`src/rtl/riscv_pkg.sv`:
```
// Shared RISC-V core definitions used by the fetch stage.
package riscv_pkg;
   localparam int XLEN             = 64;
   localparam int ILEN             = 32;
   localparam int FETCH_ADDR_ALIGN = 2;
   localparam logic [ILEN-1:0] NOP_INSTR = 32'h0000_0013;

   typedef struct packed {
      logic [XLEN-1:0] addr;
   } imem_req_t;

   typedef struct packed {
      logic [ILEN-1:0] data;
      logic            err;
   } imem_rsp_t;
endpackage

```
`src/rtl/riscv_if_fetch_fifo.sv`:
```
// Small synchronous FIFO with flush; used for the instruction buffer and the request-PC queue.
module riscv_if_fetch_fifo
   import riscv_pkg::*;
#(
   parameter int WIDTH = 8,
   parameter int DEPTH = 2
) (
   input  logic                   clk,
   input  logic                   rst,
   input  logic                   flush,
   input  logic                   push,
   input  logic                   pop,
   input  logic [WIDTH-1:0]       wdata,
   output logic [WIDTH-1:0]       rdata,
   output logic [$clog2(DEPTH):0] count,
   output logic                   full,
   output logic                   empty
);
   localparam int AW = $clog2(DEPTH);
   localparam int CW = AW + 1;

   logic [WIDTH-1:0] mem [DEPTH];
   logic [AW-1:0]    wptr;
   logic [AW-1:0]    rptr;
   logic             do_push;
   logic             do_pop;

   assign empty   = (count == '0);
   assign full    = (count == CW'(DEPTH));
   assign do_pop  = pop && !empty;
   // a full FIFO may still accept a push when the head leaves in the same cycle
   assign do_push = push && (!full || do_pop);
   assign rdata   = mem[rptr];

   always_ff @(posedge clk) begin
      if (rst || flush) begin
         wptr  <= '0;
         rptr  <= '0;
         count <= '0;
      end else begin
         if (do_push) wptr <= wptr + 1'b1;
         if (do_pop)  rptr <= rptr + 1'b1;
         count <= count + CW'(do_push) - CW'(do_pop);
      end
   end

   always_ff @(posedge clk) begin
      if (do_push && !flush && !rst) mem[wptr] <= wdata;
   end

   no_overflow: assert property (@(posedge clk) disable iff (rst || flush)
      !(push && full && !pop));
endmodule

```
`src/rtl/riscv_if_fetch_unit.sv`:
```
// Instruction-fetch stage: owns the PC, issues word fetches under a credit limit,
// buffers responses for ID and drops stale responses after a redirect.
module riscv_if_fetch_unit
   import riscv_pkg::*;
#(
   parameter int                    INSTR_WIDTH = 32,
   parameter int                    ADDR_WIDTH  = 64,
   parameter logic [ADDR_WIDTH-1:0] RESET_PC    = '0,
   parameter int                    FIFO_DEPTH  = 2
) (
   input  logic                   i_clk,
   input  logic                   i_rst,
   output logic                   o_imem_req_valid,
   input  logic                   i_imem_req_ready,
   output logic [ADDR_WIDTH-1:0]  o_imem_req_addr,
   input  logic                   i_imem_rsp_valid,
   input  logic [INSTR_WIDTH-1:0] i_imem_rsp_data,
   input  logic                   i_imem_rsp_err,
   input  logic                   i_redirect,
   input  logic [ADDR_WIDTH-1:0]  i_redirect_pc,
   output logic                   o_instr_valid,
   input  logic                   i_id_ready,
   output logic [INSTR_WIDTH-1:0] o_instr,
   output logic [ADDR_WIDTH-1:0]  o_instr_pc,
   output logic                   o_fetch_err
);
   localparam int CW = $clog2(FIFO_DEPTH) + 1;
   localparam int EW = INSTR_WIDTH + 1 + ADDR_WIDTH;

   logic [ADDR_WIDTH-1:0]  pc;
   logic [CW-1:0]          drop;
   logic [CW:0]            outstanding;
   logic [CW:0]            outstanding_nxt;
   logic [CW:0]            credit_used;
   logic                   accept;
   logic                   rsp_keep;
   logic                   pop;

   logic [ADDR_WIDTH-1:0]  pq_head;
   logic [CW-1:0]          pq_count;
   logic                   pq_full;
   logic                   pq_empty;

   logic [EW-1:0]          ib_head;
   logic [CW-1:0]          ib_count;
   logic                   ib_full;
   logic                   ib_empty;

   // Every in-flight request is either tracked in the PC queue or pending drop.
   assign outstanding     = {1'b0, pq_count} + {1'b0, drop};
   assign credit_used     = outstanding + {1'b0, ib_count};
   assign outstanding_nxt = outstanding + (CW+1)'(accept) - (CW+1)'(i_imem_rsp_valid);

   // full terms are implied by the credit check; kept so neither queue can be overrun
   assign o_imem_req_valid = !i_rst && !i_redirect && !pq_full && !ib_full &&
                             (credit_used < (CW+1)'(FIFO_DEPTH));
   assign o_imem_req_addr  = pc;
   assign accept           = o_imem_req_valid && i_imem_req_ready;
   assign rsp_keep         = i_imem_rsp_valid && (drop == '0) && !pq_empty;

   assign o_instr_valid = !ib_empty && !i_redirect && !i_rst;
   assign pop           = o_instr_valid && i_id_ready;

   always_comb begin
      o_instr     = INSTR_WIDTH'(NOP_INSTR);
      o_instr_pc  = '0;
      o_fetch_err = 1'b0;
      if (!ib_empty && !i_rst) begin
         o_instr     = ib_head[ADDR_WIDTH+1 +: INSTR_WIDTH];
         o_fetch_err = ib_head[ADDR_WIDTH];
         o_instr_pc  = ib_head[ADDR_WIDTH-1:0];
      end
   end

   always_ff @(posedge i_clk) begin
      if (i_rst) begin
         pc   <= RESET_PC;
         drop <= '0;
      end else if (i_redirect) begin
         pc   <= {i_redirect_pc[ADDR_WIDTH-1:FETCH_ADDR_ALIGN], {FETCH_ADDR_ALIGN{1'b0}}};
         drop <= outstanding_nxt[CW-1:0];
      end else begin
         if (accept) pc <= pc + ADDR_WIDTH'(4);
         if (i_imem_rsp_valid && (drop != '0)) drop <= drop - CW'(1);
      end
   end

   riscv_if_fetch_fifo #(
      .WIDTH (ADDR_WIDTH),
      .DEPTH (FIFO_DEPTH)
   ) u_pc_queue (
      .clk   (i_clk),
      .rst   (i_rst),
      .flush (i_redirect),
      .push  (accept),
      .pop   (rsp_keep),
      .wdata (pc),
      .rdata (pq_head),
      .count (pq_count),
      .full  (pq_full),
      .empty (pq_empty)
   );

   riscv_if_fetch_fifo #(
      .WIDTH (EW),
      .DEPTH (FIFO_DEPTH)
   ) u_instr_buf (
      .clk   (i_clk),
      .rst   (i_rst),
      .flush (i_redirect),
      .push  (rsp_keep),
      .pop   (pop),
      .wdata ({i_imem_rsp_data, i_imem_rsp_err, pq_head}),
      .rdata (ib_head),
      .count (ib_count),
      .full  (ib_full),
      .empty (ib_empty)
   );
endmodule

```
`config.mk`:
```
export PLATFORM = asap7
export DESIGN_NAME = riscv_if_fetch_unit
export DESIGN_NICKNAME = d
export VERILOG_FILES = /design/src/rtl/riscv_pkg.sv /design/src/rtl/riscv_if_fetch_fifo.sv /design/src/rtl/riscv_if_fetch_unit.sv
export SDC_FILE = /design/constraint.sdc
export NUM_CORES = 1
export LEC_CHECK = 0
export ABC_AREA = 1
export BUFFER_PORTS_ARGS = -buffer_cell BUFx4_ASAP7_75t_R
export CORE_UTILIZATION = 50
export CORNER = TC
export DETAILED_ROUTE_END_ITERATION = 10
export PLACE_DENSITY_LB_ADDON = 0.25
export SLEW_MARGIN = 20
export SYNTH_ARGS = -nofsm -noshare
export SYNTH_HDL_FRONTEND = slang
export SYNTH_SLANG_ARGS = --single-unit
```
`constraint.sdc`:
```
# times in ps, capacitances in fF
create_clock -name i_clk -period 890 [get_ports i_clk]
set_clock_uncertainty 20 [all_clocks]
set_input_delay 0 -clock i_clk [delete_from_list [all_inputs] [get_ports i_clk]]
set_output_delay 0 -clock i_clk [all_outputs]
set_load 0.5 [all_outputs]
```
==> impl_metrics.tcl, run 1 <==
set metrics [dict create \
    grtUsageTotal_pct 11.7 \
    clk_latency_ps 96 \
    min_period_over_period_pct 75.5 \
    p_per_area_mw_per_mm2 3770 \
    min_to "o_imem_req_addr[57]$_SDFFE_PP0P_" \
    slowest_stage "FAx1" \
    maxCapViolations 0 \
    yosys_warnings 1 \
    slew_violations 0 \
    setup_violations 0 \
    wl_m4_um 710 \
    path_class "flop to flop" \
    max_freq_mhz 1490 \
    grt_use_m4_pct 2.57 \
    min_path_type "input pin to flop" \
    synth-adder-area-share_pct 0.0726 \
    die_w_um 25.7 \
    grt_max_degree 118 \
    yosys_register_bits 388 \
    finalCoreUtilization_pct 64.2 \
    synth-compound-area-share_pct 23.4 \
    min_period_ps 672 \
    yosysSeqAreaShare_pct 40.3 \
    synth_ff_type "DFFHQNx1" \
    path_max_fanout 35 \
    drc 0 \
    nNetsFinal 3152 \
    grt_pass1_vias 20400 \
    synthXorXnorAreaFrac_pct 0.633 \
    synth_cells 2307 \
    cts_root_buffer "BUFx8" \
    timing.rr.start "drop[0]$_SDFFE_PP0P_" \
    dr_total_vias 21900 \
    n_antenna_cell 0 \
    rsz0062_at_grt "false" \
    synthDistinctLibCells 37 \
    drtIter0Drc 339 \
    power_leakage_uw 0.344 \
    drtAntennaViolNets 0 \
    grt_pass1_wl_um 10300 \
    crit_arrival_ps 728 \
    hold_start "i_redirect_pc[57]" \
    slew_headroom_pct 17.4 \
    htree_levels 1 \
    pin_count 266 \
    floorplan.rows 87 \
    cts-buffers-inserted 22 \
    synth-simple-area-share_pct 27.3 \
    cts_max_path_buffers 3 \
    grt.overflow.total 0 \
    r2r_slack_ps 218 \
    setup_tns_ps 0 \
    drt-vias-per-instance 6.76 \
    core_area_um2 556 \
    ir_drop_v 0.00157 \
    dr.pass1.iters 4 \
    grt_use_m2_pct 28.5 \
    die-area_um2 661 \
    routabilityCongestion 0.562 \
    wl_m2_um 2590 \
    finalHoldViolCount 0 \
    clock-sinks 388 \
    gr-max-usage-layer "M2" \
    crit_chain "INVx2, NAND2x1, FAx1, NOR2x1, INVx1, OAI21x1, OAI21x1, NOR2x2, NAND2x2, NOR2x2, BUFx6f, NOR2x1, AO21x1" \
    post-route-cell-area_um2 356 \
    worst_pin_slew_ps 264 \
    drive_above_1_share_pct 32.6 \
    max_stage_delay_ps 101 \
    syn_area_um2 281 \
    start_util_pct 50.6 \
    r2r_end "u_pc_queue.mem[1][63]$_DFFE_PP_" \
    required_ps 946 \
    drt-total-wl_um 6650 \
    ff2ff_path_depth 13 \
    cts_tree "built" \
    cts.clk_slew.worst_paths_ps 17 \
    place_area_um2 303 \
    status "completed" \
    wire_per_inst_um 2.05 \
    cp-start-kind "flop" \
    synth_comb_area_leader "simple AND/OR/NAND/NOR gates" \
    hpwl_um 4060 \
    synth_area_per_cell_um2 0.122 \
    io_buffers 259 \
    die_h_um 25.7 \
    groute.layer.m3.usage_pct 24.1 \
    worst_hold_path.num_cells 8 \
    cts_resized 0 \
    area_delta_synth_final_pct 26.8 \
    wl_m3_um 3210 \
    cp-end-kind "flop" \
    ys_async_sr_fraction_pct 0 \
]
==> power by group <==
part | switching [uW] | internal (uW)
sequential | 52.7 | 624
combinational | 110 | 153
clock | 182 | 224
total | 345 | 1000
==> registers in the layout (all words and copies together) (netlist names), named ones only <==
signal and flops:
drop 2, o_imem_req_addr 62, u_instr_buf.count 2, u_instr_buf.mem 190, u_instr_buf.rptr 1, u_instr_buf.wptr 1
u_pc_queue.count 2, u_pc_queue.mem 124, u_pc_queue.rptr 1, u_pc_queue.wptr 1
==> cells in the mapped netlist, types with 5 or more instances <==
cell / instances / area (um^2)
NOR2x1: 625 / 54.7
AO21x1: 410 / 35.9
DFFHQNx1: 388 / 113
INVx1: 247 / 10.8
OAI21x1: 121 / 14.1
BUFx2: 98 / 7.14
AND3x1: 57 / 4.99
NAND2x1: 53 / 4.64
AOI21x1: 45 / 5.25
BUFx3: 37 / 3.24
AND2x2: 30 / 2.62
OA21x2: 29 / 2.96
AOI22x1: 25 / 3.65
NAND3x1: 21 / 3.37
AO22x1: 20 / 2.62
AND4x1: 15 / 1.53
OR3x1: 15 / 1.31
BUFx4f: 11 / 1.28
INVx2: 11 / 0.642
XOR2x2: 10 / 1.60
OR4x1: 7 / 0.714
NOR2x2: 5 / 0.729
NOR3x1: 5 / 0.802
==> layout make-up <==
type / count / area (um^2)
tie cells: 4 / 0.175
flip-flops and latches: 388 / 113
repair buffers: 863 / 72.4
clock buffers: 37 / 9.49
inverters: 258 / 11.5
well taps: 174 / 5.07
fillers: 2721 / 199
clock inverters: 3 / 0.262
multi-input cells: 1511 / 144
==> logic make-up (layout without fill, tap and decap cells) <==
| family | after synthesis | in the layout |
|---|---|---|
| AOI/OAI and AO/OA | 659 | 659 |
| xor gates and xnor gates | 11 | 11 |
| adders and majority gates | 1 | 1 |
| buffers and inverters | 407 | 1161 |
| DFF | 388 | 388 |
| other | 1 | 4 |
| and+or+nand+nor | 840 | 840 |
==> stage by stage <==
| step | hold slack (ps) | total power [uW] | std cells | worst slack (ps) |
|---|---|---|---|---|
| floorplan | -15.5 | 865 | 2310 | 425 |
| global placement | 11.0 | 902 | 2610 | 230 |
| detailed placement | 10.8 | 906 | 2610 | 222 |
| CTS | -23.1 | 1340 | 3183 | 219 |
| global route | -0.0674 | 1380 | 3238 | 193 |
| finish | 1.71 | 1350 | 3238 | 218 |
==> critical path, delay by kind of cell (launching register included) <==
kind                       cells  cell delay, ps
buffers and inverters          3             100
DFF                            1              81
and+or+nand+nor                6             260
AOI/OAI and AO/OA              3              58
adders and majority gates      1             101
==> worst max path at each step <==
stage | start | to | slack (ps)
after floorplan | u_pc_queue.count[0]$_SDFF_PP0_ | o_imem_req_addr[10]$_SDFFE_PP0P_ | 425
after global placement | drop[0]$_SDFFE_PP0P_ | u_pc_queue.mem[1][46]$_DFFE_PP_ | 230
after detailed placement | u_pc_queue.count[0]$_SDFF_PP0_ | u_pc_queue.mem[1][52]$_DFFE_PP_ | 222
after CTS | drop[0]$_SDFFE_PP0P_ | u_pc_queue.mem[1][49]$_DFFE_PP_ | 219
after global routing | u_pc_queue.count[0]$_SDFF_PP0_ | u_pc_queue.mem[1][13]$_DFFE_PP_ | 193
final | drop[0]$_SDFFE_PP0P_ | u_pc_queue.mem[1][63]$_DFFE_PP_ | 218
==> placed cells by master (no fill, tap or decap), types with 29 or more instances in the layout <==
master	count
OA21x2	29
NAND2x1	53
NOR2x1	625
INVx1	246
BUFx2	589
BUFx4	259
AOI21x1	45
AO21x1	410
AND2x2	30
DFFHQNx1	386
OAI21x1	121
AND3x1	57
==> metal layers <==
metal / up-vias / share of wire (%)
M5: 2 / 2.0
M7: - / 0
M2: 11600 / 39
M1: 8864 / -
M3: 1280 / 48
M6: 0 / 0
M4: 176 / 11
==> what timing repair did <==
action | CTS | global route
hold buffers | 533 | 51
endpoints found under the hold margin | 149 | 29
setup buffers | 0 | 0
No activity file was read; power rests on OpenSTA's default activity.
==> run 2: changes to the inputs <==
==> constraint.sdc (replaced) <==
# times in ps, capacitances in fF
create_clock -name i_clk -period 565 [get_ports i_clk]
set_clock_uncertainty 20 [all_clocks]
set_input_delay 0 -clock i_clk [delete_from_list [all_inputs] [get_ports i_clk]]
set_output_delay 0 -clock i_clk [all_outputs]
set_load 0.5 [all_outputs]
==> run 2 against run 1 <==
Against the previous run: critical path depth increased by 3; core utilization fell by 0.27 points; clock power grew 48%; fmax grew 28%; critical path type unchanged.
==> impl_metrics.tcl, run 2 (synthesized netlist as in run 1, its figures left out) <==
set metrics [dict create \
    slowest_stage "DFFHQNx1" \
    dr_total_vias 21900 \
    hold_start "i_redirect_pc[26]" \
    nNetsFinal 3147 \
    hpwl_um 4100 \
    min_period_over_period_pct 92.8 \
    wire_per_inst_um 2.03 \
    required_ps 623 \
    finalHoldViolCount 0 \
    start_util_pct 50.6 \
    floorplan.rows 87 \
    clock-sinks 388 \
    largest_reg_flops 190 \
    htree_levels 1 \
    cts_max_path_buffers 3 \
    routabilityCongestion 0.557 \
    rsz0062_at_grt "false" \
    worst_pin_slew_ps 228 \
    cts_tree "built" \
    wl_m4_um 738 \
    die_h_um 25.7 \
    n_antenna_cell 0 \
    final_cell_mix "625 x NOR2x1, 581 x BUFx2, 410 x AO21x1, 386 x DFFHQNx1, 259 x BUFx4" \
    die-area_um2 661 \
    setup_tns_ps 0 \
    crit_arrival_ps 582 \
    wl_m3_um 3140 \
    grt_pass1_vias 20300 \
    ir_drop_v 0.00265 \
    whs_ps 2.20 \
    drtIter0Drc 422 \
    finalCoreUtilization_pct 63.9 \
    io_buffers 259 \
    die_w_um 25.7 \
    drive_above_1_share_pct 32.5 \
    crit_chain "INVx2, NAND2x1, FAx1, NOR2x1, INVx1, OAI21x1, OAI21x1, NAND2x1, NOR2x2, NOR2x2, BUFx3, AOI22x1, BUFx2, BUFx2, AOI21x1, BUFx2" \
    core_area_um2 556 \
    maxCapViolations 0 \
    path_class "flop to flop" \
    area_delta_synth_final_pct 26.3 \
    startpoint "u_pc_queue.count[0]$_SDFF_PP0_" \
    dr.pass1.iters 4 \
    post-route-cell-area_um2 355 \
    grt_pass1_wl_um 10200 \
    p_per_area_mw_per_mm2 5860 \
    place_area_um2 304 \
    drtAntennaViolNets 0 \
    worst_slack_ps 40.8 \
    post-place-ws_ps 76.9 \
    grt_max_degree 107 \
    cp-end-kind "flop" \
    wl_m2_um 2520 \
    status "completed" \
    max_freq_mhz 1910 \
    cp_common_cell "BUFx2" \
    cts-buffers-inserted 22 \
    max_stage_delay_ps 81 \
    grtUsageTotal_pct 11.6 \
    cp-start-kind "flop" \
    min_period_ps 524 \
    slew_violations 0 \
    cts_root_buffer "BUFx8" \
    grt.overflow.total 0 \
    largest_register "u_instr_buf.mem" \
    drt-vias-per-instance 6.77 \
    slew_headroom_pct 28.9 \
    drc 0 \
    setup_violations 0 \
    drt-total-wl_um 6550 \
    timing.rr.start "u_pc_queue.count[0]$_SDFF_PP0_" \
    min_path_type "input pin to flop" \
    cts.clk_slew.worst_paths_ps 18 \
    pin_count 266 \
    layout_commonest_cell "NOR2x1" \
    path_max_fanout 16 \
    cts_resized 0 \
    clk_latency_ps 95 \
    power_leakage_uw 0.340 \
]
run 2: cell types whose count changed in the layout (fill, tap and decap cells not counted), sizes merged:
cell and delta:
BUF -5, INV -2, CKINVDC +1
run 2: layer usage:
| layer | vias to the layer above | GRT usage [%] | part of all wire, % |
|---|---|---|---|
| M1 | 8853 | - | - |
| M2 | 11500 | 28.0 | 38 |
| M3 | 1294 | 23.4 | 48 |
| M4 | 200 | 3.09 | 11 |
| M5 | 2 | 1.89 | 2.3 |
| M6 | 2 | 0 | 0 |
| M7 | - | 0 | 0 |
run 2: what timing repair did:
| item | 4_1_cts | 5_1_grt |
|---|---|---|
| endpoints found under the hold margin | 184 | 27 |
| hold buffers | 534 | 38 |
| setup buffers | 0 | 0 |
run 2: report_power, final:
| part | internal (uW) | switching [uW] | total, uW |
|---|---|---|---|
| Clock | 318 | 282 | 599 |
| Sequential | 982 | 82.9 | 1070 |
| Combinational | 241 | 174 | 415 |
| Total | 1540 | 538 | 2080 |
run 2: final cells by class:
type | count | area (um^2)
inverter | 258 | 11.5
tie | 4 | 0.175
clock buffer | 37 | 8.68
tap | 174 | 5.07
multi-input combinational | 1511 | 144
sequential | 388 | 113
fill | 2815 | 201
clock inverter | 2 | 0.423
timing repair buffer | 858 | 71.6
run 2: path summary, 6_finish.rpt:
kind / endpoint / slack, ps / depth (start not counted)
min reg2reg: flop / 51 / 2
max reg2reg: o_imem_req_addr[47]$_SDFFE_PP0P_ / 41 / 16
min: o_imem_req_addr[26]$_SDFFE_PP0P_ / 2 / 8
max: o_imem_req_addr[47]$_SDFFE_PP0P_ / 41 / 16
run 2: stage by stage:
step           cells  total power [uW]
6_report        3232              2080
5_1_grt         3232              2130
4_1_cts         3194              2080
3_5_place_dp    2621              1430
3_3_place_gp    2621              1420
2_1_floorplan   2310              1360
run 2: worst max-delay path, delay by kind of cell, from the launching register on:
family | cells | cell delay, ps
fa+ha+maj | 1 | 61
flops | 1 | 81
simple gates | 5 | 142
compound gates | 4 | 50
buf+inv | 6 | 149
==> run 3: changes to the inputs <==
--- a/config.mk
+++ b/config.mk
@@ -10,7 +10,7 @@
 export CORE_UTILIZATION = 50
 export CORNER = TC
 export DETAILED_ROUTE_END_ITERATION = 10
-export PLACE_DENSITY_LB_ADDON = 0.25
+export PLACE_DENSITY_LB_ADDON = 0.08
 export SLEW_MARGIN = 20
 export SYNTH_ARGS = -nofsm -noshare
 export SYNTH_HDL_FRONTEND = slang
==> run 3 against run 2 <==
Against the previous run: sequential power is essentially flat; critical endpoint is now o_imem_req_addr[39]$_SDFFE_PP0P_; global-route usage shrank 0.090 points; combinational power is essentially flat; critical path depth shrank 1; critical path type unchanged; core utilization grew 0.36 points; clock power is essentially flat; clock-buffer cell count shrank 4; via count shrank 0.11%; register-to-register slack gained 11 ps; largest cell class unchanged.
==> impl_metrics.tcl, run 3 (synthesized netlist as in run 1, its figures left out) <==
set metrics [dict create \
    whs_ps 0.306 \
    cts-buffers-inserted 23 \
    post-place-ws_ps 76.2 \
    drc 0 \
    cp-start-kind "flop" \
    die-area_um2 661 \
    io_buffers 259 \
    grt.overflow.total 0 \
    maxCapViolations 0 \
    post-place-cells 2625 \
    drive_above_1_share_pct 33.1 \
    setup_tns_ps 0 \
    ir_drop_v 0.00252 \
    layout_commonest_cell "NOR2x1" \
    cts.clk_slew.worst_paths_ps 17 \
    finalHoldViolCount 0 \
    floorplan.rows 87 \
    min_period_ps 513 \
    grt_pass1_vias 20100 \
    power_leakage_uw 0.343 \
    nNetsFinal 3174 \
    routabilityCongestion 0.567 \
    place_area_um2 305 \
    required_ps 626 \
    crit_path_end "o_imem_req_addr[39]$_SDFFE_PP0P_" \
    worst_slack_ps 51.7 \
    slew_headroom_pct 28.7 \
    dr_total_vias 21900 \
    min_period_over_period_pct 90.9 \
    cts_tree "built" \
    slew_violations 0 \
    grtUsageTotal_pct 11.5 \
    grt_max_degree 96 \
    cts_max_path_buffers 3 \
    max_freq_mhz 1950 \
    timing.rr.start "u_pc_queue.count[0]$_SDFF_PP0_" \
    setup_violations 0 \
    drtAntennaViolNets 0 \
    largest_reg_flops 190 \
    die_w_um 25.7 \
    ff2ff_path_depth 15 \
    clk_latency_ps 98 \
    status "completed" \
    rsz0062_at_grt "false" \
    hpwl_um 4140 \
    r2r_end "o_imem_req_addr[39]$_SDFFE_PP0P_" \
    final_cell_mix "625 x NOR2x1, 598 x BUFx2, 410 x AO21x1, 386 x DFFHQNx1, 259 x BUFx4" \
    clock-sinks 388 \
    min_path_type "input pin to flop" \
    path_max_fanout 16 \
    cts_root_buffer "BUFx8" \
    startpoint "u_pc_queue.count[0]$_SDFF_PP0_" \
    grt_pass1_wl_um 10100 \
    p_per_area_mw_per_mm2 5820 \
    post-route-cell-area_um2 357 \
    n_antenna_cell 0 \
    finalNonFillerCells 3259 \
    area_delta_synth_final_pct 27.0 \
    r2r_slack_ps 52 \
    dr.pass1.iters 4 \
    drtIter0Drc 315 \
    die_h_um 25.7 \
    largest_register "u_instr_buf.mem" \
    start_util_pct 50.6 \
    core_area_um2 556 \
    path_class "flop to flop" \
    drt-vias-per-instance 6.71 \
    worst_pin_slew_ps 228 \
    drt-total-wl_um 6530 \
    cp-end-kind "flop" \
    wire_per_inst_um 2.00 \
    htree_levels 1 \
    crit_arrival_ps 575 \
    pin_count 266 \
]
==> run 3: cell types whose count changed in the layout (fill, tap and decap cells not counted) <==
cell / delta
BUFx2: +17
BUFx24: -1
BUFx3: +1
BUFx4f: +1
BUFx6f: +4
CKINVDCx10: -1
CKINVDCx8: +1
INVx3: +3
INVx5: +1
INVx8: +1
==> run 3: layout make-up <==
cell class | count | area, um^2
inverters | 258 | 11.5
tie cells | 4 | 0.175
multi-input cells | 1511 | 144
flip-flops and latches | 388 | 113
clock buffers | 33 | 8.19
repair buffers | 884 | 73.7
clock inverters | 7 | 0.860
fillers | 2889 | 199
well taps | 174 | 5.07
==> run 3: power by group <==
part	total, uW	internal (uW)	leakage [uW]	switching (uW)
logic	416	242	0.244	174
clock network	596	306	0.0134	290
registers	1070	983	0.0855	82.7
total	2080	1530	0.343	546
==> run 3: critical path, cell delays in order (launching register included) <==
cell,delay (ps)
DFFHQNx1,80
INVx2,21
NAND2x1,21
FAx1,63
NOR2x1,26
INVx1,15
OAI21x1,13
OAI21x1,16
NAND2x1,27
NOR2x2,21
NOR2x2,45
BUFx6f,43
AO22x1,26
BUFx2,20
OA21x2,20
BUFx2,18
==> run 3: how the worst min path moves through the flow <==
stage                       from                               end  cells past startpoint
5_1_grt        i_redirect_pc[59]  o_imem_req_addr[59]$_SDFFE_PP0P_                      8
2_1_floorplan  i_redirect_pc[51]  o_imem_req_addr[51]$_SDFFE_PP0P_                      2
6_report       i_redirect_pc[37]  o_imem_req_addr[37]$_SDFFE_PP0P_                      8
3_3_place_gp   i_redirect_pc[25]  o_imem_req_addr[25]$_SDFFE_PP0P_                      3
3_5_place_dp   i_redirect_pc[51]  o_imem_req_addr[51]$_SDFFE_PP0P_                      3
4_1_cts        i_redirect_pc[25]  o_imem_req_addr[25]$_SDFFE_PP0P_                      7
==> run 3: stage by stage <==
| step | util, % | total power [uW] |
|---|---|---|
| final | 64.3 | 2080 |
| after CTS | 63.5 | 2070 |
| after floorplan | - | 1360 |
| after global routing | 64.3 | 2130 |
| after global placement | 54.8 | 1430 |
| after detailed placement | 54.8 | 1430 |
==> run 3: per-layer routing <==
layer	vias to the layer above	global-route usage, %	wire length, um
M1	8907	-	-
M2	11600	29.0	2680
M3	1224	22.3	3020
M4	168	2.64	654
M5	0	2.14	170
M6	0	0	0
M7	-	0	0
==> run 3: timing repair <==
item / in CTS / in global routing
resized for setup: 0 / 0
hold endpoints to repair: 213 / 42
hold buffers: 535 / 59
setup buffers: 0 / 0
